`src/rtl/calc_pkg.sv`:
```
// calc_pkg: shared definitions for the calculator key sequencer.
//   - state_t   : sequencer state encoding (also exported on the debug port)
//   - KEY_*     : decoded key codes arriving from the keyboard decoder
//   - DSP_*     : non-digit seven-segment display codes
//   - OP_*      : op_sel encoding understood by the arithmetic datapath
//   - is_digit  : true for key codes 0-9
package calc_pkg;

    typedef enum logic [3:0] {
        ST_A_HI    = 4'd0,
        ST_A_LO    = 4'd1,
        ST_OP      = 4'd2,
        ST_B_HI    = 4'd3,
        ST_B_LO    = 4'd4,
        ST_WAIT_EQ = 4'd5,
        ST_CALC    = 4'd6,
        ST_SHOW    = 4'd7,
        ST_ERR     = 4'd8
    } state_t;

    localparam logic [3:0] KEY_ADD = 4'd10;
    localparam logic [3:0] KEY_SUB = 4'd11;
    localparam logic [3:0] KEY_MUL = 4'd12;
    localparam logic [3:0] KEY_EQ  = 4'd13;
    localparam logic [3:0] KEY_CLR = 4'd14;

    localparam logic [3:0] DSP_MINUS = 4'd10;
    localparam logic [3:0] DSP_E     = 4'd14;
    localparam logic [3:0] DSP_BLANK = 4'd15;

    localparam logic [1:0] OP_ADD = 2'd0;
    localparam logic [1:0] OP_SUB = 2'd1;
    localparam logic [1:0] OP_MUL = 2'd2;

    function automatic logic is_digit(input logic [3:0] k);
        return (k <= 4'd9);
    endfunction

endpackage

```
`src/rtl/calc_disp_map.sv`:
```
// calc_disp_map: purely combinational mapping from sequencer state, operand
// registers and latched result to the four seven-segment digit codes.
//   state_i       : current sequencer state
//   operand_a_i   : {A_hi, A_lo} BCD
//   operand_b_i   : {B_hi, B_lo} BCD
//   result_i      : latched result, four BCD digits, MSD first
//   result_neg_i  : latched result sign
//   disp3_o..0_o  : display codes (0-9 digit, 10 minus, 14 'E', 15 blank)
module calc_disp_map
    import calc_pkg::*;
(
    input  state_t      state_i,
    input  logic [7:0]  operand_a_i,
    input  logic [7:0]  operand_b_i,
    input  logic [15:0] result_i,
    input  logic        result_neg_i,
    output logic [3:0]  disp3_o,
    output logic [3:0]  disp2_o,
    output logic [3:0]  disp1_o,
    output logic [3:0]  disp0_o
);

    always_comb begin
        disp3_o = DSP_BLANK;
        disp2_o = DSP_BLANK;
        disp1_o = DSP_BLANK;
        disp0_o = DSP_BLANK;
        case (state_i)
            ST_A_HI: ;
            ST_A_LO: begin
                disp0_o = operand_a_i[7:4];
            end
            ST_OP: begin
                disp1_o = operand_a_i[7:4];
                disp0_o = operand_a_i[3:0];
            end
            ST_B_HI: begin
                disp3_o = operand_a_i[7:4];
                disp2_o = operand_a_i[3:0];
            end
            ST_B_LO: begin
                disp3_o = operand_a_i[7:4];
                disp2_o = operand_a_i[3:0];
                disp0_o = operand_b_i[7:4];
            end
            ST_WAIT_EQ, ST_CALC: begin
                disp3_o = operand_a_i[7:4];
                disp2_o = operand_a_i[3:0];
                disp1_o = operand_b_i[7:4];
                disp0_o = operand_b_i[3:0];
            end
            ST_SHOW: begin
                // The datapath never produces a 4-digit negative result, so
                // the sign takes over the most significant position.
                disp3_o = result_neg_i ? DSP_MINUS : result_i[15:12];
                disp2_o = result_i[11:8];
                disp1_o = result_i[7:4];
                disp0_o = result_i[3:0];
            end
            ST_ERR: begin
                disp3_o = DSP_E;
                disp2_o = DSP_E;
                disp1_o = DSP_E;
                disp0_o = DSP_E;
            end
            default: ;
        endcase
    end

endmodule

```
`src/rtl/calc_seq_ctrl.sv`:
```
// calc_seq_ctrl: keyboard-driven sequencer for the two-operand BCD calculator.
// Collects A (2 digits), an operator and B (2 digits), waits for enter,
// starts the shared arithmetic datapath, waits for its done pulse under a
// timeout, and drives the four display digit codes for every phase.
//   clk, reset         : clock, synchronous active-high reset
//   key_valid/key_code : one-cycle decoded key event
//   alu_done           : one-cycle completion pulse, result_bcd/result_neg valid
//   operand_a/b, op_sel: operands and operation presented to the datapath
//   alu_start          : one-cycle start pulse (first cycle of CALC)
//   busy               : high while the datapath is running
//   disp3..disp0       : display codes
//   state_dbg          : current FSM state (calc_pkg::state_t encoding)
// Handshake: key_valid and alu_done are single-cycle pulses with no
// back-pressure; an event is consumed on the edge where it is high, and is
// ignored if the current state has no use for it.
module calc_seq_ctrl
    import calc_pkg::*;
#(
    parameter int TIMEOUT = 64
)
(
    input  logic        clk,
    input  logic        reset,
    input  logic        key_valid,
    input  logic [3:0]  key_code,
    input  logic        alu_done,
    input  logic [15:0] result_bcd,
    input  logic        result_neg,
    output logic [7:0]  operand_a,
    output logic [7:0]  operand_b,
    output logic [1:0]  op_sel,
    output logic        alu_start,
    output logic        busy,
    output logic [3:0]  disp3,
    output logic [3:0]  disp2,
    output logic [3:0]  disp1,
    output logic [3:0]  disp0,
    output logic [3:0]  state_dbg
);

    localparam int CW = $clog2(TIMEOUT + 1);
    localparam logic [CW-1:0] CNT_LAST = CW'(TIMEOUT - 1);

    state_t        state_q, state_d;
    logic [7:0]    a_q, a_d;
    logic [7:0]    b_q, b_d;
    logic [1:0]    op_q, op_d;
    logic [CW-1:0] cnt_q, cnt_d;
    logic [15:0]   res_q, res_d;
    logic          neg_q, neg_d;
    logic          start_q, start_d;

    logic key_digit;
    logic key_clr;

    assign key_digit = key_valid && is_digit(key_code);
    assign key_clr   = key_valid && (key_code == KEY_CLR);

    always_ff @(posedge clk) begin
        if (reset) begin
            state_q <= ST_A_HI;
            a_q     <= 8'h00;
            b_q     <= 8'h00;
            op_q    <= OP_ADD;
            cnt_q   <= '0;
            res_q   <= 16'h0000;
            neg_q   <= 1'b0;
            start_q <= 1'b0;
        end else begin
            state_q <= state_d;
            a_q     <= a_d;
            b_q     <= b_d;
            op_q    <= op_d;
            cnt_q   <= cnt_d;
            res_q   <= res_d;
            neg_q   <= neg_d;
            start_q <= start_d;
        end
    end

    always_comb begin
        state_d = state_q;
        a_d     = a_q;
        b_d     = b_q;
        op_d    = op_q;
        cnt_d   = cnt_q;
        res_d   = res_q;
        neg_d   = neg_q;
        start_d = 1'b0;

        // Clear overrides everything, including a coincident alu_done.
        if (key_clr) begin
            state_d = ST_A_HI;
            a_d     = 8'h00;
            b_d     = 8'h00;
            op_d    = OP_ADD;
            cnt_d   = '0;
        end else begin
            case (state_q)
                ST_A_HI: if (key_digit) begin
                    a_d     = {key_code, a_q[3:0]};
                    state_d = ST_A_LO;
                end
                ST_A_LO: if (key_digit) begin
                    a_d     = {a_q[7:4], key_code};
                    state_d = ST_OP;
                end
                ST_OP: if (key_valid) begin
                    if (key_code == KEY_ADD) begin
                        op_d    = OP_ADD;
                        state_d = ST_B_HI;
                    end else if (key_code == KEY_SUB) begin
                        op_d    = OP_SUB;
                        state_d = ST_B_HI;
                    end else if (key_code == KEY_MUL) begin
                        op_d    = OP_MUL;
                        state_d = ST_B_HI;
                    end
                end
                ST_B_HI: if (key_digit) begin
                    b_d     = {key_code, b_q[3:0]};
                    state_d = ST_B_LO;
                end
                ST_B_LO: if (key_digit) begin
                    b_d     = {b_q[7:4], key_code};
                    state_d = ST_WAIT_EQ;
                end
                ST_WAIT_EQ: if (key_valid && (key_code == KEY_EQ)) begin
                    start_d = 1'b1;
                    cnt_d   = '0;
                    state_d = ST_CALC;
                end
                ST_CALC: begin
                    // Done is checked first so it wins over a coincident timeout.
                    if (alu_done) begin
                        res_d   = result_bcd;
                        neg_d   = result_neg;
                        state_d = ST_SHOW;
                    end else if (cnt_q == CNT_LAST) begin
                        state_d = ST_ERR;
                    end else begin
                        cnt_d = cnt_q + CW'(1);
                    end
                end
                ST_SHOW: if (key_digit) begin
                    a_d     = {key_code, 4'h0};
                    b_d     = 8'h00;
                    state_d = ST_A_LO;
                end
                ST_ERR: ;
                default: state_d = ST_A_HI;
            endcase
        end
    end

    assign operand_a = a_q;
    assign operand_b = b_q;
    assign op_sel    = op_q;
    assign alu_start = start_q;
    assign busy      = (state_q == ST_CALC);
    assign state_dbg = state_q;

    calc_disp_map u_disp_map (
        .state_i      (state_q),
        .operand_a_i  (a_q),
        .operand_b_i  (b_q),
        .result_i     (res_q),
        .result_neg_i (neg_q),
        .disp3_o      (disp3),
        .disp2_o      (disp2),
        .disp1_o      (disp1),
        .disp0_o      (disp0)
    );

endmodule

```
`config.mk`:
```
export PLATFORM = asap7
export DESIGN_NAME = calc_seq_ctrl
export DESIGN_NICKNAME = d
export VERILOG_FILES = /design/src/rtl/calc_pkg.sv /design/src/rtl/calc_disp_map.sv /design/src/rtl/calc_seq_ctrl.sv
export SDC_FILE = /design/constraint.sdc
export NUM_CORES = 1
export LEC_CHECK = 0
export BUFFER_PORTS_ARGS = -buffer_cell BUFx2_ASAP7_75t_R
export CAP_MARGIN = 5
export CORE_MARGIN = 0.75
export CORE_UTILIZATION = 55
export CORNER = TC
export DETAILED_ROUTE_END_ITERATION = 8
export GPL_TIMING_DRIVEN = 0
export PLACE_DENSITY_LB_ADDON = 0.08
export RECOVER_POWER = 50
export SLEW_MARGIN = 20
export SYNTH_ARGS = -nofsm -noshare
export SYNTH_HDL_FRONTEND = slang
export SYNTH_HIERARCHICAL = 1
export SYNTH_MINIMUM_KEEP_SIZE = 0
export SYNTH_SLANG_ARGS = --single-unit
```
`constraint.sdc`:
```
# times in ps, capacitances in fF
create_clock -name clk -period 306 [get_ports clk]
set_input_delay 15.3 -clock clk [delete_from_list [all_inputs] [get_ports clk]]
set_output_delay 15.3 -clock clk [all_outputs]
set_load 0.5 [all_outputs]
```
Yosys cells after proc, flatten, opt, wreduce, memory -nomap -nowiden. Cells that the tools add are included.

Add/subtract/negate cells: 1. Order comparisons: 1. Reductions and logical operators: 23. Bitwise gates (word level): 7. Multiplexer cells: 31. Equal/unequal tests: 26.

Operator list (count): 2-to-1 mux 4 bit (13); one-hot mux 8 bit (3 select lines) (2); one-hot mux 4 bit (8 select lines) (1); equality test 4 bit (second input constant) (6); 2-to-1 mux 8 bit (3); one-hot mux 4 bit (3 select lines) (2); one-hot mux 4 bit (6 select lines) (1); 2-to-1 mux 7 bit (3); AND reduction 4 bit (5); inequality test 2 bit (second input constant) (9); equality test 4 x 3 -> 1 bit (second input constant) (4); one-hot mux 4 bit (4 select lines) (1); one-hot mux 7 bit (2 select lines) (1); nonzero test 2 bit (5); AND reduction 9 bit (1); equality test 4 x 2 -> 1 bit (second input constant) (2); adder 7 x 1 -> 7 bit (second input constant) (1); equality test 7 x 6 -> 1 bit (second input constant) (1); inverter 1 bit (7); 2-to-1 mux 2 bit (3); AND reduction 3 bit (2); OR reduction 2 bit (3); equality test 4 x 1 -> 1 bit (second input constant) (1); less-or-equal comparator 4 bit (second input constant) (1); other kinds (9) (11).

Input port bits: 25. Output and inout bits: 40. Logic and storage cells: 99. Flip-flop bits (word level): 47.

Longest topological paths before layout. Gate-level depths: netlist of run 1.

Word-level depth: 6. Gate-level depth with buffers: 8. Gate-level depth less buffers: 6.

Cells and area by module. The synthesis of run 1 kept the hierarchy.

By module, submodules not included: calc_seq_ctrl (times used 1, cells each 279, area an instance 33.942 um^2); calc_disp_map (times used 1, cells each 91, area an instance 9.798 um^2).

Worst setup path before layout of run 1. OpenSTA, ideal clock, no wires.

Kind: register to register. From: reg state_q[3], in the netlist state_dbg[3]. To: reg state_q[2], in the netlist state_dbg[2]. Slack: 28.7 ps. Stages on the path, launching flop included: 7. Data required time: 288.7 ps. Clock period less this slack: 277.3 ps. Arrival time: 260.0 ps. Cell sequence: DFFHQNx1 > INVx2 > OR5x1 > AOI21x1 > AO221x2 > OA211x2 > AO21x2.

Word-level cells in the longest chain between the ends: 4.

RTL lines: start: declaration (line calc_seq_ctrl.sv:44) `state_t state_q, state_d;`; start signal: assignment (line calc_seq_ctrl.sv:70) `state_q <= state_d;`; equality test 4 x 3 -> 1 bit / logical NOT 4 bit (equally long branches) (line calc_seq_ctrl.sv:99) `case (state_q)`; OR reduction 2 bit (no line); inequality test 2 x 1 -> 1 bit (no line); AND reduction 9 bit (no line).

Parallel ways exist; a longest one is shown, timed or not. A chain may end at the register's enable or synchronous reset.

Final worst setup path of run 1.
From: reg state_q[1], in the netlist state_dbg[1]. To: out disp0[2].

Word-level cells in the longest chain between the ends: 3.

RTL lines: equality test 4 x 3 -> 1 bit (line calc_disp_map.sv:28) `case (state_i)`; OR reduction 2 bit; one-hot mux 4 bit (6 select lines) * (line calc_disp_map.sv:28); end: declaration (line calc_seq_ctrl.sv:37) `output logic [3:0] disp0,`.

Mark *: on every way between the ends. The rest lies on a longest branch, timed or not.

==> results.py, run 1 <==
metrics = {
    "power": {
        "power.density_mw_per_mm2": 10400,
        "power_mw": 0.581,
        "peakVddDrop_uv": 3090,
        "total_leakage_power_nw": 61.3,
    },
    "die": {
        "initial_core_util_pct": 56.8,
        "die_x_microns": 10.4,
        "die_h_microns": 10.4,
        "pin_count": 65,
        "die_area_sq_um": 109,
        "placementRows": 32,
        "coreArea_sq_um": 77.0,
    },
    "sta": {
        "fin_crit_sh_pct": 103,
        "fin_skew_ps": 6.19,
        "setup_viol": 2,
        "tns_ps": -9.52,
        "rsz0062_at_grt": "true",
        "timing_hold_violations_final": 0,
        "setup_ws_ps": -8.18,
        "worstMarginPinSlew_ps": 57.9,
        "max_freq_mhz": 3180,
        "timing.final.crit_period_ps": 314,
        "maxSlewViolCount": 0,
        "whs_ps": 3.72,
        "relSlewSlack_pct": 81.9,
    },
    "clock_tree": {
        "clk_path_buf_depth": 2,
        "h-tree-depth": 2,
        "cts_tree": "done",
        "clock_latency_ps": 57,
        "cts_root_buf": "BUFx2",
        "cts.clk_slew.worst_paths_ps": 45,
        "cts.sinks": 47,
        "numCtsBuffers": 5,
    },
    "yosys": {
        "syn-cell-area_sq_um": 43.7,
        "synth.yosys.seq_area_share_pct": 31.3,
        "syn_area_per_cell_sq_um": 0.118,
        "synth_top_area_share_pct": 31.3,
        "synth_cell_types": 42,
        "synth_ff_type": "DFFHQNx1",
        "postSynthCellCount": 370,
        "synth.area.top_cells": "DFFHQNx1, OA211x2, INVx1",
        "syn-num-nets": 395,
        "synth_top_area_cell": "DFFHQNx1",
        "yosysWarnings": 33,
        "synthArstFlopShare_pct": 0,
        "synth-seq-cells": 47,
    },
    "grt": {
        "grt_pass1_vias": 3407,
        "grt_pass1_wl_mm": 1.57,
        "grt_use_total_pct": 10.9,
        "grt_remaining_overflow": 0,
        "grt_max_degree": 15,
    },
    "setup_path": {
        "cp-startpoint": "state_dbg[1]$_SDFFE_PP0P_",
        "r2r_end": "res_q[10]$_SDFFE_PP0P_",
        "setup.worst_path.end": "disp0[2]",
        "r2r_slack_ps": 7,
        "crit_fanout": 10,
        "arrival_ps": 299,
        "crit_type": "reg2out",
        "cp-start-kind": "register",
        "critPathRequiredTime_ps": 291,
        "r2r-start": "state_dbg[1]$_SDFFE_PP0P_",
        "critPathCaptureType": "output pin",
        "rr_worst_depth": 9,
    },
    "run_status": {
        "status": "finished, violations left",
        "violations": "negative setup slack",
    },
    "routing": {
        "drt-total-wl_mm": 1.03,
        "drt_pass1_iterations": 4,
        "ant_nets": 0,
        "drtIter0Drc": 95,
        "m3_length_microns": 505,
        "dr_wl_m4_microns": 98,
        "vias": 3936,
        "drc_errors": 0,
        "wl_m2_microns": 392,
        "drt-vias-per-instance": 7.04,
        "detail_route.wl_per_cell_microns": 1.85,
    },
    "layout": {
        "fin_nets": 519,
        "area_growth_pct": 28.2,
        "fillers": 394,
        "drive_above_1_share_pct": 50.5,
        "fin_cells": 559,
        "stdcell_area_sq_um": 56.1,
        "final_core_util_pct": 72.8,
        "antenna_cells": 0,
    },
    "place": {
        "dp_cells": 496,
        "port_buffers": 62,
        "post-place-ws_ps": -0.273,
        "dp_hpwl_microns": 725,
        "routabilityCongestion": 0.600,
        "placed_area_sq_um": 50.1,
    },
    "run": {
        "cap_violations": 0,
    },
    "min_path": {
        "hold_path_class": "in2reg",
    },
}
[cell usage in the layout (no fill, tap or decap), drive strengths merged, types with 3 or more instances in the layout]
cell | Yosys | layout
OR3 | 14 | 14
BUF | 23 | 146
OA21 | 17 | 17
AO21 | 19 | 19
AO221 | 8 | 8
OR4 | 4 | 4
AND5 | 3 | 3
NAND2 | 27 | 27
AND2 | 28 | 28
AND4 | 6 | 6
OR2 | 3 | 3
OR5 | 3 | 3
INV | 61 | 63
DFFHQN | 47 | 47
NOR2 | 13 | 13
AO22 | 9 | 9
AO32 | 14 | 14
AND3 | 24 | 24
OAI21 | 4 | 4
OA211 | 28 | 28
[sequential cells by signal, summed over array words and instances (netlist names)]
register   cells
operand_b      8
alu_start      1
op_sel         2
operand_a      8
cnt_q          7
state_dbg      4
res_q         16
neg_q          1
[kinds of logic after synthesis]
family | share of synthesized area, %
AND/OR/NAND/NOR | 27.1
AO/OA/AOI/OAI | 29.2
buffers and inverters | 11.3
flip-flops | 31.3
XOR/XNOR | 1.13
[layout make-up]
class	count	area, sq um	share of cell area, %
clock inverters	2	0.146	0.260
flip-flops and latches	47	13.7	24.4
multi-input cells	239	25.3	45.0
inverters	61	2.83	5.05
plain buffers	23	2.60	4.63
well taps	64	1.87	3.33
repair buffers	117	9.23	16.5
clock buffers	6	0.437	0.780
[synth_stat cells (4+ instances only)]
master,count
BUFx2,14
OR4x1,4
DFFHQNx1,47
BUFx6f,4
BUFx3,4
INVx1,58
NOR2x1,12
AND2x2,28
AO221x1,7
AND3x1,23
AND4x1,6
AO32x1,14
OAI21x1,4
OA211x2,28
AO22x1,9
NAND2x1,26
OA21x2,17
OR3x1,13
AO21x1,16
[what timing repair did]
action / 4_1_cts / 5_1_grt
pin swaps: 1 / 10
cloned: 0 / 3
setup endpoints to repair: 19 / 21
setup buffers: 13 / 5
endpoints found under the hold margin: 19 / 9
gates resized for setup: 11 / 22
hold buffers: 25 / 9
[critical path, cell delays in order, from the launching register on]
cell,delay (ps)
DFFHQNx1,66
INVx2,16
BUFx12f,23
BUFx6f,21
OR3x1,28
OA211x2,35
OR3x1,30
BUFx2,19
[worst min-delay path by stage]
stage                         from                         to  slack [ps]  cells after the start
floorplan               result_neg         neg_q$_SDFFE_PP0P_          35                      1
global placement        result_neg         neg_q$_SDFFE_PP0P_          51                      2
detailed placement   result_bcd[3]      res_q[3]$_SDFFE_PP0P_          51                      2
CTS                  result_bcd[7]      res_q[7]$_SDFFE_PP0P_         0.5                      3
global route        result_bcd[13]     res_q[13]$_SDFFE_PP0P_           1                      3
finish                 key_code[2]  operand_b[6]$_SDFFE_PP0P_           4                      3
[power by group]
group          internal [mW]  switching (mW)  total, mW
registers              0.193         0.00482      0.198
clock network         0.0227          0.0595     0.0823
logic                  0.167           0.134      0.301
[routing by layer]
| metal | global-route usage, % | share of wire [%] | up-vias |
|---|---|---|---|
| M1 | - | - | 1553 |
| M2 | 26.1 | 38 | 2054 |
| M3 | 21.8 | 49 | 282 |
| M4 | 2.26 | 9.5 | 47 |
| M5 | 2.66 | 3.5 | 0 |
| M6 | 0 | 0 | 0 |
| M7 | 0 | 0 | - |
Note: power is estimated with default switching activity, not from simulation.
==> inputs of run 2 (changes only) <==
--- a/config.mk
+++ b/config.mk
@@ -17,6 +17,4 @@
 export SLEW_MARGIN = 20
 export SYNTH_ARGS = -nofsm -noshare
 export SYNTH_HDL_FRONTEND = slang
-export SYNTH_HIERARCHICAL = 1
-export SYNTH_MINIMUM_KEEP_SIZE = 0
 export SYNTH_SLANG_ARGS = --single-unit
==> results.py, run 2 <==
metrics = {
    "setup_path": {
        "cp-start-kind": "register",
        "crit_path_frequent_cell": "BUFx3",
        "critPathCaptureType": "output pin",
        "arrival_ps": 314,
        "crit_type": "reg2out",
        "critPathRequiredTime_ps": 291,
        "crit_fanout": 10,
        "max_stage_delay_ps": 70,
        "slowest_stage": "DFFHQNx1",
        "path_cells": "BUFx3, OR3x2, OA222x2, OA211x2, OAI21x1, BUFx3",
    },
    "power": {
        "seqPwrFrac_pct": 38.9,
        "pwr-share-clk_pct": 18.7,
        "total_leakage_power_nw": 58.4,
        "p_sw_mw": 0.155,
        "power.density_mw_per_mm2": 9350,
        "intPower_mw": 0.347,
        "peakVddDrop_uv": 2950,
        "netSwitchingFraction_pct": 30.9,
        "power_frac_comb_pct": 42.5,
    },
    "sta": {
        "worstMarginPinSlew_ps": 66.8,
        "setup_viol": 26,
        "timing_hold_violations_final": 0,
        "whs_ps": 1.91,
        "setup_ws_ps": -23.5,
        "maxSlewViolCount": 0,
        "timing.final.crit_period_ps": 330,
        "rsz0062_at_grt": "true",
        "max_freq_mhz": 3030,
        "relSlewSlack_pct": 79.1,
        "fin_skew_ps": 4.95,
        "fin_crit_sh_pct": 108,
    },
    "routing": {
        "drt_pass1_iterations": 4,
        "drt-total-wl_microns": 983,
        "drtIter0Drc": 81,
        "detail_route.wl_per_cell_microns": 1.85,
        "vias": 3667,
        "drt-vias-per-instance": 6.91,
        "ant_nets": 0,
        "drc_errors": 0,
    },
    "die": {
        "initial_core_util_pct": 56.9,
        "die_x_microns": 10.1,
        "placementRows": 31,
        "pin_count": 65,
        "die_area_sq_um": 102,
        "die_h_microns": 10.1,
        "coreArea_sq_um": 71.9,
    },
    "place": {
        "port_buffers": 61,
        "post-place-ws_ps": -0.404,
        "dp_hpwl_microns": 680,
        "routabilityCongestion": 0.587,
    },
    "clock_tree": {
        "cts_root_buf": "BUFx2",
        "h-tree-depth": 2,
        "cts.sinks": 47,
        "clk_path_buf_depth": 2,
        "cts.clk_slew.worst_paths_ps": 45,
        "numCtsBuffers": 5,
        "clock_latency_ps": 57,
        "cts_tree": "done",
    },
    "layout": {
        "final_cell_mix": "BUFx2, DFFHQNx1, BUFx3, INVx1, OA21x2",
        "regMostFlops": "res_q",
        "antenna_cells": 0,
        "largest_reg_flops": 16,
        "fin_nets": 494,
        "mostFrequentLayoutCell": "BUFx2",
        "area_growth_pct": 31.3,
        "drive_above_1_share_pct": 53.9,
    },
    "min_path": {
        "hold_path_class": "in2reg",
    },
    "run_status": {
        "status": "finished, violations left",
        "violations": "negative setup slack",
    },
    "yosys": {
        "synth.yosys.seq_area_share_pct": 33.5,
        "synth_cell_types": 33,
        "yosysWarnings": 1,
        "synthAdderAreaFrac_pct": 0.321,
        "synth_xor_area_share_pct": 0.392,
        "synth_top_area_share_pct": 33.5,
        "synth_top_area_cell": "DFFHQNx1",
        "syn_area_per_cell_sq_um": 0.121,
        "syn-cell-area_sq_um": 40.9,
        "synth_comb_area_leader": "compound AO/OA/AOI/OAI gates",
        "synthTopCellsByCount": "DFFHQNx1, INVx1, OA21x2, NAND2x1, OA211x2",
        "yosys.area_share.simple_pct": 26.3,
        "synth_compound_area_share_pct": 30.9,
        "synth_ff_type": "DFFHQNx1",
        "synthArstFlopShare_pct": 0,
        "synth.area.top_cells": "DFFHQNx1, OA21x2, OA211x2",
        "syn-num-nets": 363,
        "synth-seq-cells": 47,
        "yosysMostFrequentCell": "DFFHQNx1",
        "postSynthCellCount": 338,
    },
    "grt": {
        "grt_use_total_pct": 12.1,
        "grt_pass1_vias": 3434,
        "grt_remaining_overflow": 0,
        "grt_max_degree": 15,
        "grt_pass1_wl_mm": 1.56,
    },
    "run": {
        "cap_violations": 0,
    },
}
## run 2: cell families (layout without fill, tap and decap cells)
group	after synthesis	count (layout)
AO/OA/AOI/OAI	112	112
XOR/XNOR	1	1
adder cells (fa/ha/maj)	1	1
flip-flops	47	47
AND/OR/NAND/NOR	117	117
buffers and inverters	60	191
## run 2: cell type report
type	count	area (sq um)
Buffer	19	1.94
Clock buffer	6	0.569
Clock inverter	1	0.102
Fill cell	418	18.2
Inverter	41	1.90
Multi-Input combinational cell	231	24.0
Sequential cell	47	13.7
Tap cell	62	1.81
Timing Repair Buffer	124	9.64
## run 2: worst max-delay path, delay by kind of cell, from the launching register on
family,cells,cell delay [ps]
buf+inv,2,54
simple gates,1,47
compound gates,3,84
flops,1,70
## run 2: what timing repair did
item / in CTS / in global routing
setup endpoints to repair: 18 / 19
hold buffers: 38 / 1
resized for setup: 34 / 5
setup buffers: 18 / 6
endpoints found under the hold margin: 30 / 1
pin swaps: 22 / 11
## run 2: routing by layer
metal  track usage [%]  part of all wire, %  wire length (microns)  vias up
M1                   -                    -                      -     1452
M2                29.0                   36                    354     1897
M3                23.2                   48                    474      275
M4                3.16                   12                    122       43
M5                3.39                  3.3                     32        0
M6                   0                    0                      0        0
M7                   0                    0                      0        -
## run 2: final timing paths
| check | start | end | slack, ps | depth (start not counted) |
|---|---|---|---|---|
| setup / recovery | state_dbg[2]$_SDFFE_PP0P_ | disp0[2] | -24 | 6 |
| hold / removal | alu_done | state_dbg[3]$_SDFFE_PP0P_ | 2 | 4 |
| setup reg to reg | state_dbg[1]$_SDFFE_PP0P_ | state_dbg[2]$_SDFFE_PP0P_ | -13 | 8 |
| hold reg to reg | cnt_q[6]$_SDFFE_PP0P_ | cnt_q[6]$_SDFFE_PP0P_ | 57 | 2 |
## run 2: through the flow
stage | std cells | TNS [ps] | utilization (%) | instance area (sq um) | total power, mW
floorplan | 338 | 0 | - | 40.9 | 0.331
global placement | 461 | 0 | 65.6 | 47.2 | 0.375
detailed placement | 461 | -0.404 | 65.6 | 47.2 | 0.376
CTS | 524 | -182 | 73.8 | 53.0 | 0.496
global route | 531 | -456 | 74.7 | 53.7 | 0.516
finish | 531 | -243 | 74.7 | 53.7 | 0.502
## run 2: power groups by stage
stage	registers (mW)	clock network [mW]	logic (mW)
final	0.195	0.0937	0.213
after CTS	0.195	0.0936	0.207
after global routing	0.196	0.0992	0.221
after detailed placement	0.204	0	0.172
after floorplan	0.204	0	0.127
after global placement	0.204	0	0.171
==> inputs of run 3 (changes only) <==
--- a/config.mk
+++ b/config.mk
@@ -8,7 +8,7 @@
 export BUFFER_PORTS_ARGS = -buffer_cell BUFx2_ASAP7_75t_R
 export CAP_MARGIN = 5
 export CORE_MARGIN = 0.75
-export CORE_UTILIZATION = 55
+export CORE_UTILIZATION = 56
 export CORNER = TC
 export DETAILED_ROUTE_END_ITERATION = 8
 export GPL_TIMING_DRIVEN = 0
==> results.py, run 3 (synthesized netlist as in run 2, its figures left out) <==
metrics = {
    "run_status": {
        "status": "finished, violations left",
        "violations": "negative setup slack",
    },
    "routing": {
        "detail_route.wl_per_cell_microns": 1.95,
        "drt_pass1_iterations": 4,
        "vias": 3836,
        "dr_wl_m4_microns": 117,
        "drtIter0Drc": 104,
        "m3_length_microns": 545,
        "ant_nets": 0,
        "drt-vias-per-instance": 7.05,
        "drt-total-wl_mm": 1.06,
        "wl_m2_microns": 368,
        "drc_errors": 0,
    },
    "sta": {
        "fin_crit_sh_pct": 110,
        "whs_ps": 1.61,
        "tns_ps": -316,
        "maxSlewViolCount": 0,
        "rsz0062_at_grt": "true",
        "timing_hold_violations_final": 0,
        "relSlewSlack_pct": 80.7,
        "worstMarginPinSlew_ps": 61.6,
        "setup_ws_ps": -31.3,
        "timing.final.crit_period_ps": 337,
        "setup_viol": 19,
        "max_freq_mhz": 2960,
        "fin_skew_ps": 6.28,
    },
    "layout": {
        "regMostFlops": "res_q",
        "antenna_cells": 0,
        "final_cell_mix": "BUFx2, BUFx3, DFFHQNx1, INVx1, OA21x2",
        "drive_above_1_share_pct": 56.2,
        "largest_reg_flops": 16,
        "mostFrequentLayoutCell": "BUFx2",
        "fin_cells": 544,
        "stdcell_area_sq_um": 56.0,
        "area_growth_pct": 36.9,
        "final_core_util_pct": 78.4,
        "fin_nets": 506,
    },
    "clock_tree": {
        "clk_path_buf_depth": 2,
        "numCtsBuffers": 5,
        "cts_tree": "done",
        "cts_root_buf": "BUFx2",
        "cts.clk_slew.worst_paths_ps": 50,
        "h-tree-depth": 2,
        "cts.sinks": 47,
        "clock_latency_ps": 59,
    },
    "die": {
        "placementRows": 31,
        "die_x_microns": 10.0,
        "die_area_sq_um": 101,
        "initial_core_util_pct": 57.3,
        "die_h_microns": 10.0,
        "coreArea_sq_um": 71.4,
        "pin_count": 65,
    },
    "place": {
        "placed_area_sq_um": 47.2,
        "post-place-ws_ps": -1.06,
        "routabilityCongestion": 0.585,
        "dp_cells": 461,
        "dp_hpwl_microns": 687,
        "port_buffers": 61,
    },
    "grt": {
        "grt_remaining_overflow": 0,
        "grt_pass1_vias": 3466,
        "grt_pass1_wl_mm": 1.58,
        "grt_use_total_pct": 12.3,
        "grt_max_degree": 17,
    },
    "power": {
        "total_leakage_power_nw": 63.8,
        "power_mw": 0.524,
        "power.density_mw_per_mm2": 9370,
        "peakVddDrop_uv": 2780,
    },
    "setup_path": {
        "r2r_slack_ps": -16,
        "critPathCaptureType": "output pin",
        "crit_type": "reg2out",
        "arrival_ps": 322,
        "critPathRequiredTime_ps": 291,
        "crit_fanout": 6,
        "cp-start-kind": "register",
    },
    "min_path": {
        "hold_path_class": "in2reg",
    },
    "run": {
        "cap_violations": 0,
    },
}
==> run 3: cell count changes in the layout (fill, tap and decap cells not counted), sizes merged <==
cell,change
BUF,+12
CKINVDC,+1
==> run 3: path summary, 6_finish.rpt <==
| kind | startpoint | end | cells past startpoint |
|---|---|---|---|
| max | state_dbg[2]$_SDFFE_PP0P_ | disp0[2] | 7 |
| min | reset | cnt_q[1]$_SDFFE_PP0P_ | 4 |
| max reg2reg | state_dbg[3]$_SDFFE_PP0P_ | state_dbg[2]$_SDFFE_PP0P_ | 11 |
| min reg2reg | cnt_q[6]$_SDFFE_PP0P_ | cnt_q[6]$_SDFFE_PP0P_ | 2 |
==> run 3: worst max-delay path, cell delays in order, from the launching register on <==
cell	delay, ps
DFFHQNx1	66
BUFx3	29
BUFx6f	20
OR3x2	45
OA222x2	36
OA211x2	37
OAI21x1	9
BUFx3	19
==> run 3: what timing repair did <==
| item | in CTS | in global routing |
|---|---|---|
| cloned | 0 | 2 |
| resized for setup | 44 | 16 |
| setup buffers | 24 | 12 |
| endpoints found under the setup margin | 23 | 20 |
| hold endpoints to repair | 32 | 0 |
| pin swaps | 20 | 8 |
| hold buffers | 40 | 0 |
==> run 3: layout make-up <==
| cell class | instances | area [sq um] |
|---|---|---|
| Fill cell | 328 | 15.4 |
| Multi-Input combinational cell | 231 | 24.3 |
| Clock buffer | 6 | 0.569 |
| Tap cell | 62 | 1.81 |
| Clock inverter | 2 | 0.423 |
| Inverter | 41 | 1.90 |
| Buffer | 17 | 1.97 |
| Sequential cell | 47 | 13.7 |
| Timing Repair Buffer | 138 | 11.3 |
==> run 3: power breakdown <==
| part | switching [mW] | internal, mW | total, mW |
|---|---|---|---|
| Clock | 0.0681 | 0.0354 | 0.103 |
| Sequential | 0.00581 | 0.190 | 0.195 |
| Combinational | 0.0941 | 0.131 | 0.225 |
==> run 3: metal layers <==
metal  part of all wire, %  global-route usage (%)  vias to the layer above
M7                       0                       0                        -
M6                       0                       0                        0
M5                     2.7                    3.03                        0
M4                      11                    2.74                       52
M3                      51                    26.3                      319
M2                      35                    27.1                     1988
M1                       -                       -                     1477
